==> src/rtl/reading_pkg.sv <==
// reading_pkg: controller states, fail codes, frame field positions and checksum helper
package reading_pkg;

    typedef enum logic [2:0] {
        IDLE,
        RELEASE,
        ARM,
        WAIT_DONE,
        CHECK,
        PUBLISH,
        GAP,
        FAIL
    } state_t;

    localparam logic [1:0] CODE_NONE     = 2'b00;
    localparam logic [1:0] CODE_TIMEOUT  = 2'b01;
    localparam logic [1:0] CODE_ERROR    = 2'b10;
    localparam logic [1:0] CODE_CHECKSUM = 2'b11;

    localparam int HUM_INT_LSB  = 32;
    localparam int HUM_DEC_LSB  = 24;
    localparam int TEMP_INT_LSB = 16;
    localparam int TEMP_DEC_LSB = 8;
    localparam int CSUM_LSB     = 0;

    // checksum byte must equal the mod-256 sum of the four data bytes
    function automatic logic checksum_ok(input logic [39:0] f);
        return f[CSUM_LSB +: 8] == f[HUM_INT_LSB +: 8] + f[HUM_DEC_LSB +: 8]
                                 + f[TEMP_INT_LSB +: 8] + f[TEMP_DEC_LSB +: 8];
    endfunction

endpackage

==> src/rtl/sync2.sv <==
// sync2: two-flop synchronizer for one asynchronous input bit
module sync2 (
    input  logic clock,
    input  logic reset_n,
    input  logic d,
    output logic q
);

    logic meta;

    // shift the input through two flops so the second one settles
    always_ff @(posedge clock or negedge reset_n) begin
        if (!reset_n) {q, meta} <= 2'b00;
        else          {q, meta} <= {meta, d};
    end

endmodule

==> src/rtl/reading_controller.sv <==
// reading_controller: sequences decoder enable, timeouts, retries and checksum validation of sensor frames
// Optional READING_CONTROLLER_STATS_EN adds saturating good_count/bad_count outputs.
module reading_controller
    import reading_pkg::*;
#(
    parameter int CLOCK_HZ         = 50000000,
    parameter int HOLD_CYCLES      = 1000,
    parameter int TIMEOUT_CYCLES   = 5000000,
    parameter int RETRY_GAP_CYCLES = 50000000,
    parameter int MAX_ATTEMPTS     = 3
) (
    input  logic        clock,
    input  logic        reset_n,
    input  logic        request,
    input  logic [39:0] sensor_data,
    input  logic        sensor_error,
    input  logic        sensor_done,
    output logic        sensor_enable,
    output logic [7:0]  humidity_int,
    output logic [7:0]  humidity_dec,
    output logic [7:0]  temperature_int,
    output logic [7:0]  temperature_dec,
    output logic        data_valid,
    output logic        busy,
    output logic        fail,
    output logic [1:0]  fail_code
`ifdef READING_CONTROLLER_STATS_EN
    ,
    output logic [7:0]  good_count,
    output logic [7:0]  bad_count
`endif
);

    if (CLOCK_HZ <= 0 || MAX_ATTEMPTS < 1 || MAX_ATTEMPTS > 7) begin : g_bad_params
        $error("reading_controller: invalid CLOCK_HZ or MAX_ATTEMPTS");
    end

    state_t      state, next_state;
    logic [31:0] count;
    logic [2:0]  attempts;
    logic [39:0] frame;
    logic        done_s, err_s;
    logic        attempt_fail, last_attempt;
    logic [1:0]  cause;

    sync2 u_done_sync (.clock(clock), .reset_n(reset_n), .d(sensor_done),  .q(done_s));
    sync2 u_err_sync  (.clock(clock), .reset_n(reset_n), .d(sensor_error), .q(err_s));

    assign last_attempt = attempts == 3'(MAX_ATTEMPTS - 1);

    // next state, attempt failure detection and its cause
    always_comb begin
        next_state   = state;
        attempt_fail = 1'b0;
        cause        = CODE_NONE;
        case (state)
            IDLE:      next_state = request ? RELEASE : IDLE;
            RELEASE:   next_state = (count == 32'(HOLD_CYCLES - 1)) ? ARM : RELEASE;
            ARM:       next_state = WAIT_DONE;
            WAIT_DONE: begin
                attempt_fail = (done_s && err_s) || (!done_s && count == 32'(TIMEOUT_CYCLES - 1));
                cause        = done_s ? CODE_ERROR : CODE_TIMEOUT;
                next_state   = done_s ? CHECK : WAIT_DONE;
            end
            CHECK: begin
                attempt_fail = !checksum_ok(frame);
                cause        = CODE_CHECKSUM;
                next_state   = PUBLISH;
            end
            PUBLISH:   next_state = IDLE;
            GAP:       next_state = (count == 32'(RETRY_GAP_CYCLES - 1)) ? RELEASE : GAP;
            FAIL:      next_state = IDLE;
            default:   next_state = IDLE;
        endcase
        if (attempt_fail) next_state = last_attempt ? FAIL : GAP;
    end

    // state register, per-state cycle counter and failed-attempt count
    always_ff @(posedge clock or negedge reset_n) begin
        if (!reset_n) begin
            state    <= IDLE;
            count    <= '0;
            attempts <= '0;
        end else begin
            state    <= next_state;
            count    <= (next_state != state || state == IDLE) ? '0 : count + 32'd1;
            attempts <= (state == IDLE) ? '0 : attempts + {2'b00, attempt_fail};
        end
    end

    // capture the frame on the first synchronized done of an attempt
    always_ff @(posedge clock or negedge reset_n) begin
        if (!reset_n) frame <= '0;
        else if (state == WAIT_DONE && done_s) frame <= sensor_data;
    end

    // registered outputs decoded from the upcoming state so they line up with it
    always_ff @(posedge clock or negedge reset_n) begin
        if (!reset_n) begin
            sensor_enable   <= 1'b0;
            busy            <= 1'b0;
            data_valid      <= 1'b0;
            fail            <= 1'b0;
            fail_code       <= CODE_NONE;
            humidity_int    <= '0;
            humidity_dec    <= '0;
            temperature_int <= '0;
            temperature_dec <= '0;
        end else begin
            sensor_enable <= next_state inside {ARM, WAIT_DONE, CHECK, PUBLISH};
            busy          <= !(next_state inside {IDLE, PUBLISH, FAIL});
            data_valid    <= next_state == PUBLISH;
            fail          <= next_state == FAIL;
            if (next_state == FAIL) fail_code <= cause;
            if (next_state == PUBLISH) begin
                humidity_int    <= frame[HUM_INT_LSB +: 8];
                humidity_dec    <= frame[HUM_DEC_LSB +: 8];
                temperature_int <= frame[TEMP_INT_LSB +: 8];
                temperature_dec <= frame[TEMP_DEC_LSB +: 8];
            end
        end
    end

`ifdef READING_CONTROLLER_STATS_EN
    // saturating counts of published readings and failed attempts
    always_ff @(posedge clock or negedge reset_n) begin
        if (!reset_n) begin
            good_count <= '0;
            bad_count  <= '0;
        end else begin
            if (next_state == PUBLISH && good_count != 8'hff) good_count <= good_count + 8'd1;
            if (attempt_fail && bad_count != 8'hff) bad_count <= bad_count + 8'd1;
        end
    end
`endif

endmodule

==> config.mk <==
export PLATFORM = asap7
export DESIGN_NAME = reading_controller
export DESIGN_NICKNAME = d
export VERILOG_FILES = /design/src/rtl/reading_pkg.sv /design/src/rtl/sync2.sv /design/src/rtl/reading_controller.sv
export SDC_FILE = /design/constraint.sdc
export NUM_CORES = 1
export LEC_CHECK = 0
export BUFFER_PORTS_ARGS = -buffer_cell BUFx3_ASAP7_75t_R
export CAP_MARGIN = 5
export CORE_MARGIN = 1.2
export CORE_UTILIZATION = 30
export CORNER = TC
export DETAILED_ROUTE_END_ITERATION = 8
export SLEW_MARGIN = 20
export SYNTH_ARGS = -nofsm -noshare
export SYNTH_HDL_FRONTEND = slang
export SYNTH_SLANG_ARGS = --single-unit
==> constraint.sdc <==
# times in ps, capacitances in fF
create_clock -name clock -period 660 [get_ports clock]
set_clock_uncertainty 5 [all_clocks]
set_input_delay 132 -clock clock [delete_from_list [all_inputs] [get_ports clock]]
set_output_delay 132 -clock clock [all_outputs]
set_load 0.5 [all_outputs]
==> impl_results.md, run 1 <==
* Routability Congestion at 0.540
* Slew headroom at 32.4%
* # DRC at 0
* Routed length per instance at 1.87 um
* Detail-routed via count per cell at 6.30
* Clock latency on the worst-skew pair at 84 ps
* Die Y at 19.9 um
* Critical path required time at 719 ps
* Leakage at 0.0958 uW
* Cts bufs inserted at 17
* # setup viols final at 0
* Pwr dens at 3500 mW/mm2
* Drt pass-1 iters at 3
* CP max FO at 65
* Synth top area share at 49.5%
* CTS Buffer Depth at 2
* CTS tree: built
* DPL Wire Length at 1340 um
* Minimum clock period after layout at 634 ps
* Proportion of layout cells with a drive suffix above 1 at 28.8%
* Routed Wire Length at 1810 um
* Initial Utilization at 30.5%
* Core ar. at 301 um2
* Crit-path cells: INVx1, FAx1, FAx1, BUFx3, NAND2x1, FAx1, XOR2x2, XNOR2x2, OA211x2, AND3x1, AO31x2, AND3x1, BUFx10, NAND2x1, OA21x2
* Cells taking the most area after synthesis: DFFASRHQNx1 49%, AND3x1 5.4%, NAND2x1 5.0%
* Crit path launch type: register
* IO Count at 83
* Worst hold path class: in2async
* Distinct cells, synth at 33
* Die Area at 396 um2
* First-pass GRT wire length at 2870 um
* Max-slew violation count at 0
* Starting DRT DRC Count at 148
* Most used DFF post-synth: DFFASRHQNx1
* Final setup TNS at 0 ps
* Maximum vdd drop at 0.00166 V
* Row count at 64
* CP max stage cell: FAx1
* Total number of vias at 6082
* Commonest cells in the netlist: 120 x DFFASRHQNx1, 98 x INVx1, 57 x AND3x1
* Post-DRT Antenna Nets at 0
* Cells after synthesis at 620
* GRT Overall Usage at 5.70%
* Critical path class: reg2reg
* Reg clk slew, reported paths at 17 ps
* Highest clock rate at 1.58 GHz
* Fin util at 37.6%
* CTS Hold Bufs at 0
* Pin count of the biggest net entering global routing at 73
* Internal reg-to-reg setup slack at 26 ps
* Syn. warnings at 1
* Post-synthesis sequential area ratio at 49.5%
* Worst r2r src: frame[17]$_DFFE_PN0P_
* Setup crit end kind: register
* Nets at 884
* MaxCap Viol Count at 0
* Final Hold Viols at 0
* Worst-margin pin slew at 216 ps
* Ant diodes at 0
* Reg2reg end: humidity_int[1]$_DFFE_PN0P_
* Mapped Area at 92.0 um2
* Total grt overflow at 0
* Worst reg-to-reg path cell count at 15
* Post-Layout Cell Count at 966
* Leading area contributor after synthesis: DFFASRHQNx1
* Sink Count at 120
* Status: completed
* Total power at 398 uW
* Syn avg cell area at 0.148 um2
* Register bit total from synthesis at 120
* Placed Cells at 929
* Number of global-route vias before repair at 5674
* H-tree level count at 4
* Layout area overhead at 23.4%
* Final setup margin at 26.4 ps
* Die width at 19.9 um
* Count of buffers inserted at the top-level ports at 82
* Post-place setup slack at 10.0 ps
* Arrival @ worst endpoint at 693 ps
* Cell with the most instances after synthesis: DFFASRHQNx1
* Period utilization at 96.0%
* CTS root buf: BUFx4
* Cell mode on critical path: FAx1
* CP peak stage delay at 70 ps
* FFs w/ async S/R, synth at 100%
power by group:
part / total, uW / internal, uW / switching, uW
combinational: 33.6 / 14.5 / 19.0
sequential: 131 / 126 / 5.42
clock: 233 / 126 / 107
repair_timing:
action	4_1_cts	5_1_grt
setup endpoints to repair	0	54
setup buffers	0	3
resized for setup	0	0
cell families after synthesis:
| logic type | after synthesis | synth area share (%) |
|---|---|---|
| compound gates | 114 | 12.9 |
| xor+xnor | 38 | 6.63 |
| fa+ha+maj | 17 | 3.54 |
| buf+inv | 125 | 6.80 |
| flops | 120 | 49.5 |
| other cells | 1 | 0.0476 |
| simple gates | 205 | 20.6 |
metrics by stage:
stage	cell area, um2	hold slack, ps
floorplan	97.2	41.6
global placement	107	42.7
detailed placement	107	42.7
CTS	113	41.0
global route	113	24.6
finish	113	31.6
worst max-delay path, delay by kind of cell, from the launching register on:
family	cells	cell delay [ps]
simple gates	4	99
buf+inv	3	87
flops	1	64
compound gates	3	95
xor+xnor	2	76
fa+ha+maj	3	164
how the worst max path moves through the flow:
stage | from | to | slack [ps] | cells after the start
global placement | frame[18]$_DFFE_PN0P_ | count[31]$_DFF_PN0_ | 16 | 15
detailed placement | frame[18]$_DFFE_PN0P_ | count[31]$_DFF_PN0_ | 10 | 15
global route | frame[17]$_DFFE_PN0P_ | humidity_int[1]$_DFFE_PN0P_ | -2 | 15
CTS | frame[18]$_DFFE_PN0P_ | count[31]$_DFF_PN0_ | 6 | 15
floorplan | frame[18]$_DFFE_PN0P_ | humidity_dec[0]$_DFFE_PN0P_ | 54 | 16
finish | frame[17]$_DFFE_PN0P_ | humidity_int[1]$_DFFE_PN0P_ | 26 | 15
cell usage in the layout (no fill, tap or decap), drive strengths merged:
master,Yosys,layout
OA31,1,1
XOR2,17,17
AOI22,1,1
NOR3,4,4
INV,98,108
CKINVDC,0,3
AND4,11,11
XNOR2,21,21
OR3,18,18
NOR2,17,17
FA,14,14
NAND2,53,53
TIEHI,1,120
OR2,9,9
MAJ,3,3
OA21,37,37
NAND3,2,2
DFFASRHQN,120,120
OR4,7,7
BUF,27,113
AOI21,5,5
AND5,3,3
OAI21,14,14
AO22,2,2
OR5,4,4
AO21,47,47
OA211,3,3
AND3,58,58
AO32,1,1
AND2,19,19
AO31,3,3
layout make-up:
class,instances,area [um2]
clock inverters,13,2.01
repair buffers,94,8.86
flip-flops and latches,120,45.5
inverters,98,4.29
clock buffers,19,3.65
well taps,128,3.73
fillers,1477,188
tie cells,120,5.25
multi-input cells,374,40.2
registers in the layout (all words and copies together), names as in the netlist:
| signal | cells |
|---|---|
| humidity_int | 8 |
| fail_code | 2 |
| count | 32 |
| sensor_enable | 1 |
| u_done_sync.q | 1 |
| busy | 1 |
| temperature_int | 8 |
| fail | 1 |
| u_err_sync.q | 1 |
| frame | 40 |
| state | 3 |
| humidity_dec | 8 |
| data_valid | 1 |
| u_done_sync.meta | 1 |
| u_err_sync.meta | 1 |
| attempts | 3 |
| temperature_dec | 8 |
metal layers:
layer	GRT usage [%]	up-vias	routed length, um
M7	0	-	0
M6	0	0	0
M5	1.80	0	83
M4	1.62	69	128
M3	10.8	267	827
M2	13.8	3471	767
M1	-	2275	-
(Power assumes the default switching activity.)
==> run 2: changes to the inputs <==
==> constraint.sdc (replaced) <==
# times in ps, capacitances in fF
create_clock -name clock -period 589 [get_ports clock]
set_clock_uncertainty 5 [all_clocks]
set_input_delay 117.8 -clock clock [delete_from_list [all_inputs] [get_ports clock]]
set_output_delay 117.8 -clock clock [all_outputs]
set_load 0.5 [all_outputs]
==> run 2 against run 1 <==
Critical path depth grew 1; largest cell class unchanged; combinational power is 37% higher; cell area up 4.9%; highest routed layer unchanged; critical path type unchanged; register-to-register slack worse by 17 ps; critical endpoint is now count[6]$_DFF_PN0_.
==> impl_results.md, run 2 (synthesis results as in run 1) <==
* Status: completed
* Total grt overflow at 0 (unchanged)
* Period utilization at 98.4% (+2.4 points)
* Final Hold Viols at 0 (unchanged)
* GRT Overall Usage at 5.73% (+0.032 points)
* Layout area overhead at 29.4%
* # DRC at 0 (unchanged)
* Worst hold path class: in2reg
* CP max stage cell: DFFASRHQNx1
* H-tree level count at 4 (unchanged)
* Routed Wire Length at 1930 um (+6.6%)
* Post-place setup slack at -5.10 ps (-15.1 ps)
* Routed M4 length at 175 um (+37%)
* Fin util at 39.5% (+1.8 points)
* M2 wire length at 761 um (-0.78%)
* Routability Congestion at 0.533 (-1.4%)
* Crit path launch type: register
* Initial Utilization at 30.5% (unchanged)
* M3 wire length at 905 um (+9.4%)
* Sink Count at 120 (unchanged)
* Maximum vdd drop at 0.00166 V (+0.24%)
* CTS root buf: BUFx4
* DPL Wire Length at 1320 um (-1.3%)
* Reg2reg end: count[6]$_DFF_PN0_
* Die Area at 396 um2 (unchanged)
* Drt pass-1 iters at 4 (+1)
* Routed length per instance at 1.94 um (+3.8%)
* Arrival @ worst endpoint at 638 ps (-55 ps)
* Critical path class: reg2reg
* Worst reg-to-reg path cell count at 16 (+1)
* Detail-routed via count per cell at 6.32 (+0.41%)
* Internal reg-to-reg setup slack at 9 ps (-17 ps)
* Regs by FF count: frame x40, count x32
* Nets at 910 (+2.9%)
* Cell mode on critical path: FAx1
* Crit-path cells: INVx1, FAx1, FAx1, BUFx3, NAND2x2, FAx1, INVx1, MAJx2, MAJx2, XNOR2x2, AND3x4, AO31x2, AO21x1, AND4x2, BUFx6f, AND3x1
* RSZ-0062 raised after global routing: true
* Cts bufs inserted at 17 (unchanged)
* Largest Register: frame
* Total number of vias at 6271 (+3.1%)
* First-pass GRT wire length at 2870 um (about the same)
* Die Y at 19.9 um (unchanged)
* Max FFs per register at 40 (unchanged)
* Worst r2r src: frame[16]$_DFFE_PN0P_
* Total power at 462 uW (+16%)
* IO Count at 83 (unchanged)
* Hold WS at 28.0 ps (-3.61 ps)
* Minimum clock period after layout at 580 ps (-54.0 ps)
* Proportion of layout cells with a drive suffix above 1 at 34.0% (+5.3 points)
* Number of global-route vias before repair at 5625 (-0.86%)
* Worst-margin pin slew at 222 ps (+6.10 ps)
* CP max FO at 8 (-88%)
* Hold Startpoint: sensor_done
* Slew headroom at 30.5% (-1.9 points)
* Max-slew violation count at 0 (unchanged)
* Reg clk slew, reported paths at 18 ps (about the same)
* Pwr dens at 3890 mW/mm2 (+11%)
* Count of buffers inserted at the top-level ports at 82 (unchanged)
* Ant diodes at 0 (unchanged)
* CP peak stage delay at 68 ps (-2 ps)
* Fin area at 119 um2 (+4.9%)
* Final setup margin at 9.36 ps (-17.0 ps)
* Commonest non-fill, non-tap cells in the layout: 120 x DFFASRHQNx1, 120 x TIEHIx1, 105 x BUFx3
* Critical path required time at 647 ps (-72 ps)
* Leakage at 0.108 uW (+13%)
* Worst hold endpoint: u_done_sync.meta$_DFF_PN0_
* Placed instance area at 108 um2 (+1.1%)
* Worst hold path depth at 1
* Row count at 64 (unchanged)
* Highest clock rate at 1.73 GHz (+9.3%)
* Clock latency on the worst-skew pair at 85 ps (about the same)
* Pin count of the biggest net entering global routing at 121 (+66%)
* MaxCap Viol Count at 0 (unchanged)
* Starting DRT DRC Count at 170 (+15%)
* CTS tree: built
* Die width at 19.9 um (unchanged)
* DR top layer: M5
* Post-DRT Antenna Nets at 0 (unchanged)
* Core ar. at 301 um2 (unchanged)
* # setup viols final at 0 (unchanged)
* CTS Buffer Depth at 2 (unchanged)
* Setup crit end kind: register
==> run 2: layout make-up <==
type	count	area, um2
fill	1436	182
sequential	120	45.5
multi-input combinational	374	41.5
timing repair buffer	120	12.6
tie	120	5.25
inverter	98	4.37
clock buffer	20	3.95
tap	128	3.73
clock inverter	12	2.11
==> run 2: report_power, final <==
part	total, uW	switching, uW	internal (uW)
logic	45.9	24.4	21.5
registers	146	4.85	141
clock network	271	120	151
==> run 2: worst max-delay path, delay by kind of cell (launching register included) <==
family,cells,cell delay (ps)
fa+ha+maj,5,190
simple gates,4,115
buf+inv,4,94
flops,1,68
compound gates,2,47
xor+xnor,1,34
==> run 2: per-layer routing <==
metal	vias up	global-route usage, %
M1	2327	-
M2	3524	13.8
M3	337	10.6
M4	83	1.81
M5	0	1.93
M6	0	0
M7	-	0
==> run 2: worst max path at each step <==
stage | start | endpoint | slack [ps] | depth (start not counted)
after floorplan | frame[26]$_DFFE_PN0P_ | count[31]$_DFF_PN0_ | 2 | 15
after global placement | frame[18]$_DFFE_PN0P_ | count[31]$_DFF_PN0_ | 3 | 15
after detailed placement | frame[18]$_DFFE_PN0P_ | count[31]$_DFF_PN0_ | -5 | 15
after CTS | frame[11]$_DFFE_PN0P_ | count[4]$_DFF_PN0_ | 0.3 | 13
after global routing | frame[9]$_DFFE_PN0P_ | count[4]$_DFF_PN0_ | -14 | 16
final | frame[16]$_DFFE_PN0P_ | count[6]$_DFF_PN0_ | 9 | 16
==> run 2: stage by stage <==
step | instances | setup TNS (ps)
floorplan | 739 | 0
global route | 992 | -505
finish | 992 | 0
detailed placement | 941 | -40.6
CTS | 982 | 0
global placement | 941 | 0
==> run 2: timing repair <==
action | CTS | global route
setup buffers | 6 | 4
endpoints found under the hold margin | 0 | 0
hold buffers | 0 | 0
setup endpoints to repair | 39 | 70
pin swaps | 9 | 23
gates resized for setup | 14 | 35
cloned | 3 | 5
==> run 3: changes to the inputs <==
==> constraint.sdc (replaced) <==
# times in ps, capacitances in fF
create_clock -name clock -period 580 [get_ports clock]
set_clock_uncertainty 5 [all_clocks]
set_input_delay 116 -clock clock [delete_from_list [all_inputs] [get_ports clock]]
set_output_delay 116 -clock clock [all_outputs]
set_load 0.5 [all_outputs]
==> run 3 against run 2 <==
The run now ends with setup timing unresolved; fmax decreased by 0.95%; global-route usage increased by 0.21 points; worst hold slack improved by 0.76 ps; count of clock-buffer cells in the layout increased by 1; wire length decreased by 0.52%; sequential power about the same; die area unchanged; non-clock buffer count increased by 8; worst setup slack got worse by 15 ps; final cell count increased by 0.81%; highest routed layer unchanged.
==> impl_results.md, run 3 (synthesis results as in run 1) <==
* Status: complete, but fails checks
* Failing checks: setup timing
* Leakage at 0.109 uW (+0.82%)
* Minimum clock period after layout at 585 ps (+5.58 ps)
* Routed length per instance at 1.92 um (-1.3%)
* Drt pass-1 iters at 3 (-1)
* Worst hold path depth at 1 (unchanged)
* # DRC at 0 (unchanged)
* Largest Register: frame
* Row count at 64 (unchanged)
* Detail-routed via count per cell at 6.29 (-0.52%)
* Setup crit end kind: register
* Total grt overflow at 0 (unchanged)
* Highest clock rate at 1.71 GHz (-0.95%)
* Post-Layout Cell Count at 1000 (+0.81%)
* Initial Utilization at 30.5% (unchanged)
* IO Count at 83 (unchanged)
* Die Y at 19.9 um (unchanged)
* DPL Wire Length at 1380 um (+4.2%)
* Arrival @ worst endpoint at 642 ps (+5 ps)
* Layout area overhead at 28.5%
* Number of global-route vias before repair at 5741 (+2.1%)
* Final setup margin at -5.21 ps (-14.6 ps)
* Maximum vdd drop at 0.00163 V (-2.1%)
* Die width at 19.9 um (unchanged)
* CP max stage cell: DFFASRHQNx1
* Routed Wire Length at 1920 um (-0.52%)
* Max-slew violation count at 0 (unchanged)
* Worst reg-to-reg path cell count at 15 (-1)
* Critical path required time at 637 ps (-10 ps)
* CP max FO at 7 (-1)
* Pwr dens at 3930 mW/mm2 (+0.99%)
* Nets at 918 (+0.88%)
* Crit path launch type: register
* Ant diodes at 0 (unchanged)
* # setup viols final at 23 (+23)
* H-tree level count at 4 (unchanged)
* Pin count of the biggest net entering global routing at 75 (-38%)
* Worst hold path class: in2reg
* Worst-margin pin slew at 245 ps (+22.8 ps)
* Worst hold endpoint: u_done_sync.meta$_DFF_PN0_
* Placed Cells at 944 (+0.32%)
* Critical path class: reg2reg
* MaxCap Viol Count at 0 (unchanged)
* Sink Count at 120 (unchanged)
* Cell mode on critical path: FAx1
* Max FFs per register at 40 (unchanged)
* Die Area at 396 um2 (unchanged)
* Proportion of layout cells with a drive suffix above 1 at 32.9% (-1.1 points)
* Hold WS at 28.8 ps (+0.757 ps)
* CTS tree: built
* Internal reg-to-reg setup slack at -5 ps (-15 ps)
* RSZ-0062 raised after global routing: true
* GRT Overall Usage at 5.94% (+0.21 points)
* Cts bufs inserted at 17 (unchanged)
* Total number of vias at 6289 (+0.29%)
* CP peak stage delay at 66 ps (-2 ps)
* Count of buffers inserted at the top-level ports at 82 (unchanged)
* Core ar. at 301 um2 (unchanged)
* Final Hold Viols at 0 (unchanged)
* Clock latency on the worst-skew pair at 84 ps (about the same)
* Routability Congestion at 0.540 (+1.4%)
* Slew headroom at 23.4% (-7.1 points)
* Reg clk slew, reported paths at 15 ps (-3 ps)
* Commonest non-fill, non-tap cells in the layout: 120 x DFFASRHQNx1, 120 x TIEHIx1, 111 x BUFx3
* Regs by FF count: frame x40, count x32
* CTS Buffer Depth at 2 (unchanged)
* CTS Hold Bufs at 0 (unchanged)
* CTS root buf: BUFx4
* Crit-path cells: INVx2, FAx1, BUFx3, FAx1, NAND2x1, FAx1, XOR2x2, XNOR2x2, OA211x2, NAND3x1, OA31x2, OR4x1, AND4x2, BUFx6f, AND3x1
* Hold Startpoint: sensor_done
* First-pass GRT wire length at 2950 um (+2.8%)
* Starting DRT DRC Count at 195 (+15%)
* Reg2reg end: count[17]$_DFF_PN0_
* Worst r2r src: frame[25]$_DFFE_PN0P_
* Post-DRT Antenna Nets at 0 (unchanged)
* Period utilization at 101% (+2.5 points)
## run 3: cell count changes in the layout (fill, tap and decap cells not counted), sizes merged
cell / before / now
BUF: 140 / 149
CKINVDC: 4 / 1
INV: 106 / 108
## run 3: per-stage QoR
stage                     setup WS, ps  power [uW]  instance area, um2  utilization (%)  setup TNS (ps)
after global placement           -10.5         192                 108             36.0            -191
after detailed placement         -15.0         192                 108             36.0            -425
after CTS                        -9.63         468                 116             38.4            -208
after global routing             -26.1         480                 118             39.2           -1048
final                            -5.21         464                 118             39.2           -78.2
after floorplan                  -1.30         177                97.6                -           -4.10
## run 3: area by class of cell
type,instances,area (um2)
well taps,128,3.73
flip-flops and latches,120,45.5
clock buffers,21,4.02
repair buffers,128,12.9
clock inverters,11,1.27
inverters,98,4.37
fillers,1515,183
tie cells,120,5.25
multi-input cells,374,41.1
## run 3: critical path: cells and delay by family, from the launching register on
| family | cells | cell delay (ps) |
|---|---|---|
| and+or+nand+nor | 5 | 142 |
| adders and majority gates | 3 | 130 |
| xor gates and xnor gates | 2 | 74 |
| buffers and inverters | 3 | 73 |
| AOI/OAI and AO/OA | 2 | 70 |
| DFF | 1 | 66 |
## run 3: worst max path at each step
stage	start	endpoint	slack [ps]	cells after the start
2_1_floorplan	frame[26]$_DFFE_PN0P_	count[31]$_DFF_PN0_	-1	15
3_3_place_gp	frame[18]$_DFFE_PN0P_	count[29]$_DFF_PN0_	-11	15
3_5_place_dp	frame[18]$_DFFE_PN0P_	count[28]$_DFF_PN0_	-15	15
4_1_cts	frame[25]$_DFFE_PN0P_	count[28]$_DFF_PN0_	-10	15
5_1_grt	frame[25]$_DFFE_PN0P_	count[22]$_DFF_PN0_	-26	15
6_report	frame[25]$_DFFE_PN0P_	count[17]$_DFF_PN0_	-5	15
## run 3: timing repair
item | CTS | global route
cloned | 4 | 4
setup endpoints to repair | 59 | 70
setup buffers | 8 | 10
gates resized for setup | 21 | 22
hold endpoints to repair | 0 | 0
pin swaps | 17 | 14
## run 3: report_power, final
group	switching, uW	total (uW)	internal (uW)
Clock	114	267	153
Sequential	5.03	148	143
Combinational	26.2	48.9	22.6
## run 3: per-layer routing
metal | share of wire (%) | wire, um | up-vias | global-route usage [%]
M1 | - | - | 2343 | -
M2 | 42 | 796 | 3563 | 14.4
M3 | 45 | 865 | 320 | 10.9
M4 | 9.4 | 180 | 63 | 1.99
M5 | 3.9 | 74 | 0 | 1.90
M6 | 0 | 0 | 0 | 0
M7 | 0 | 0 | - | 0
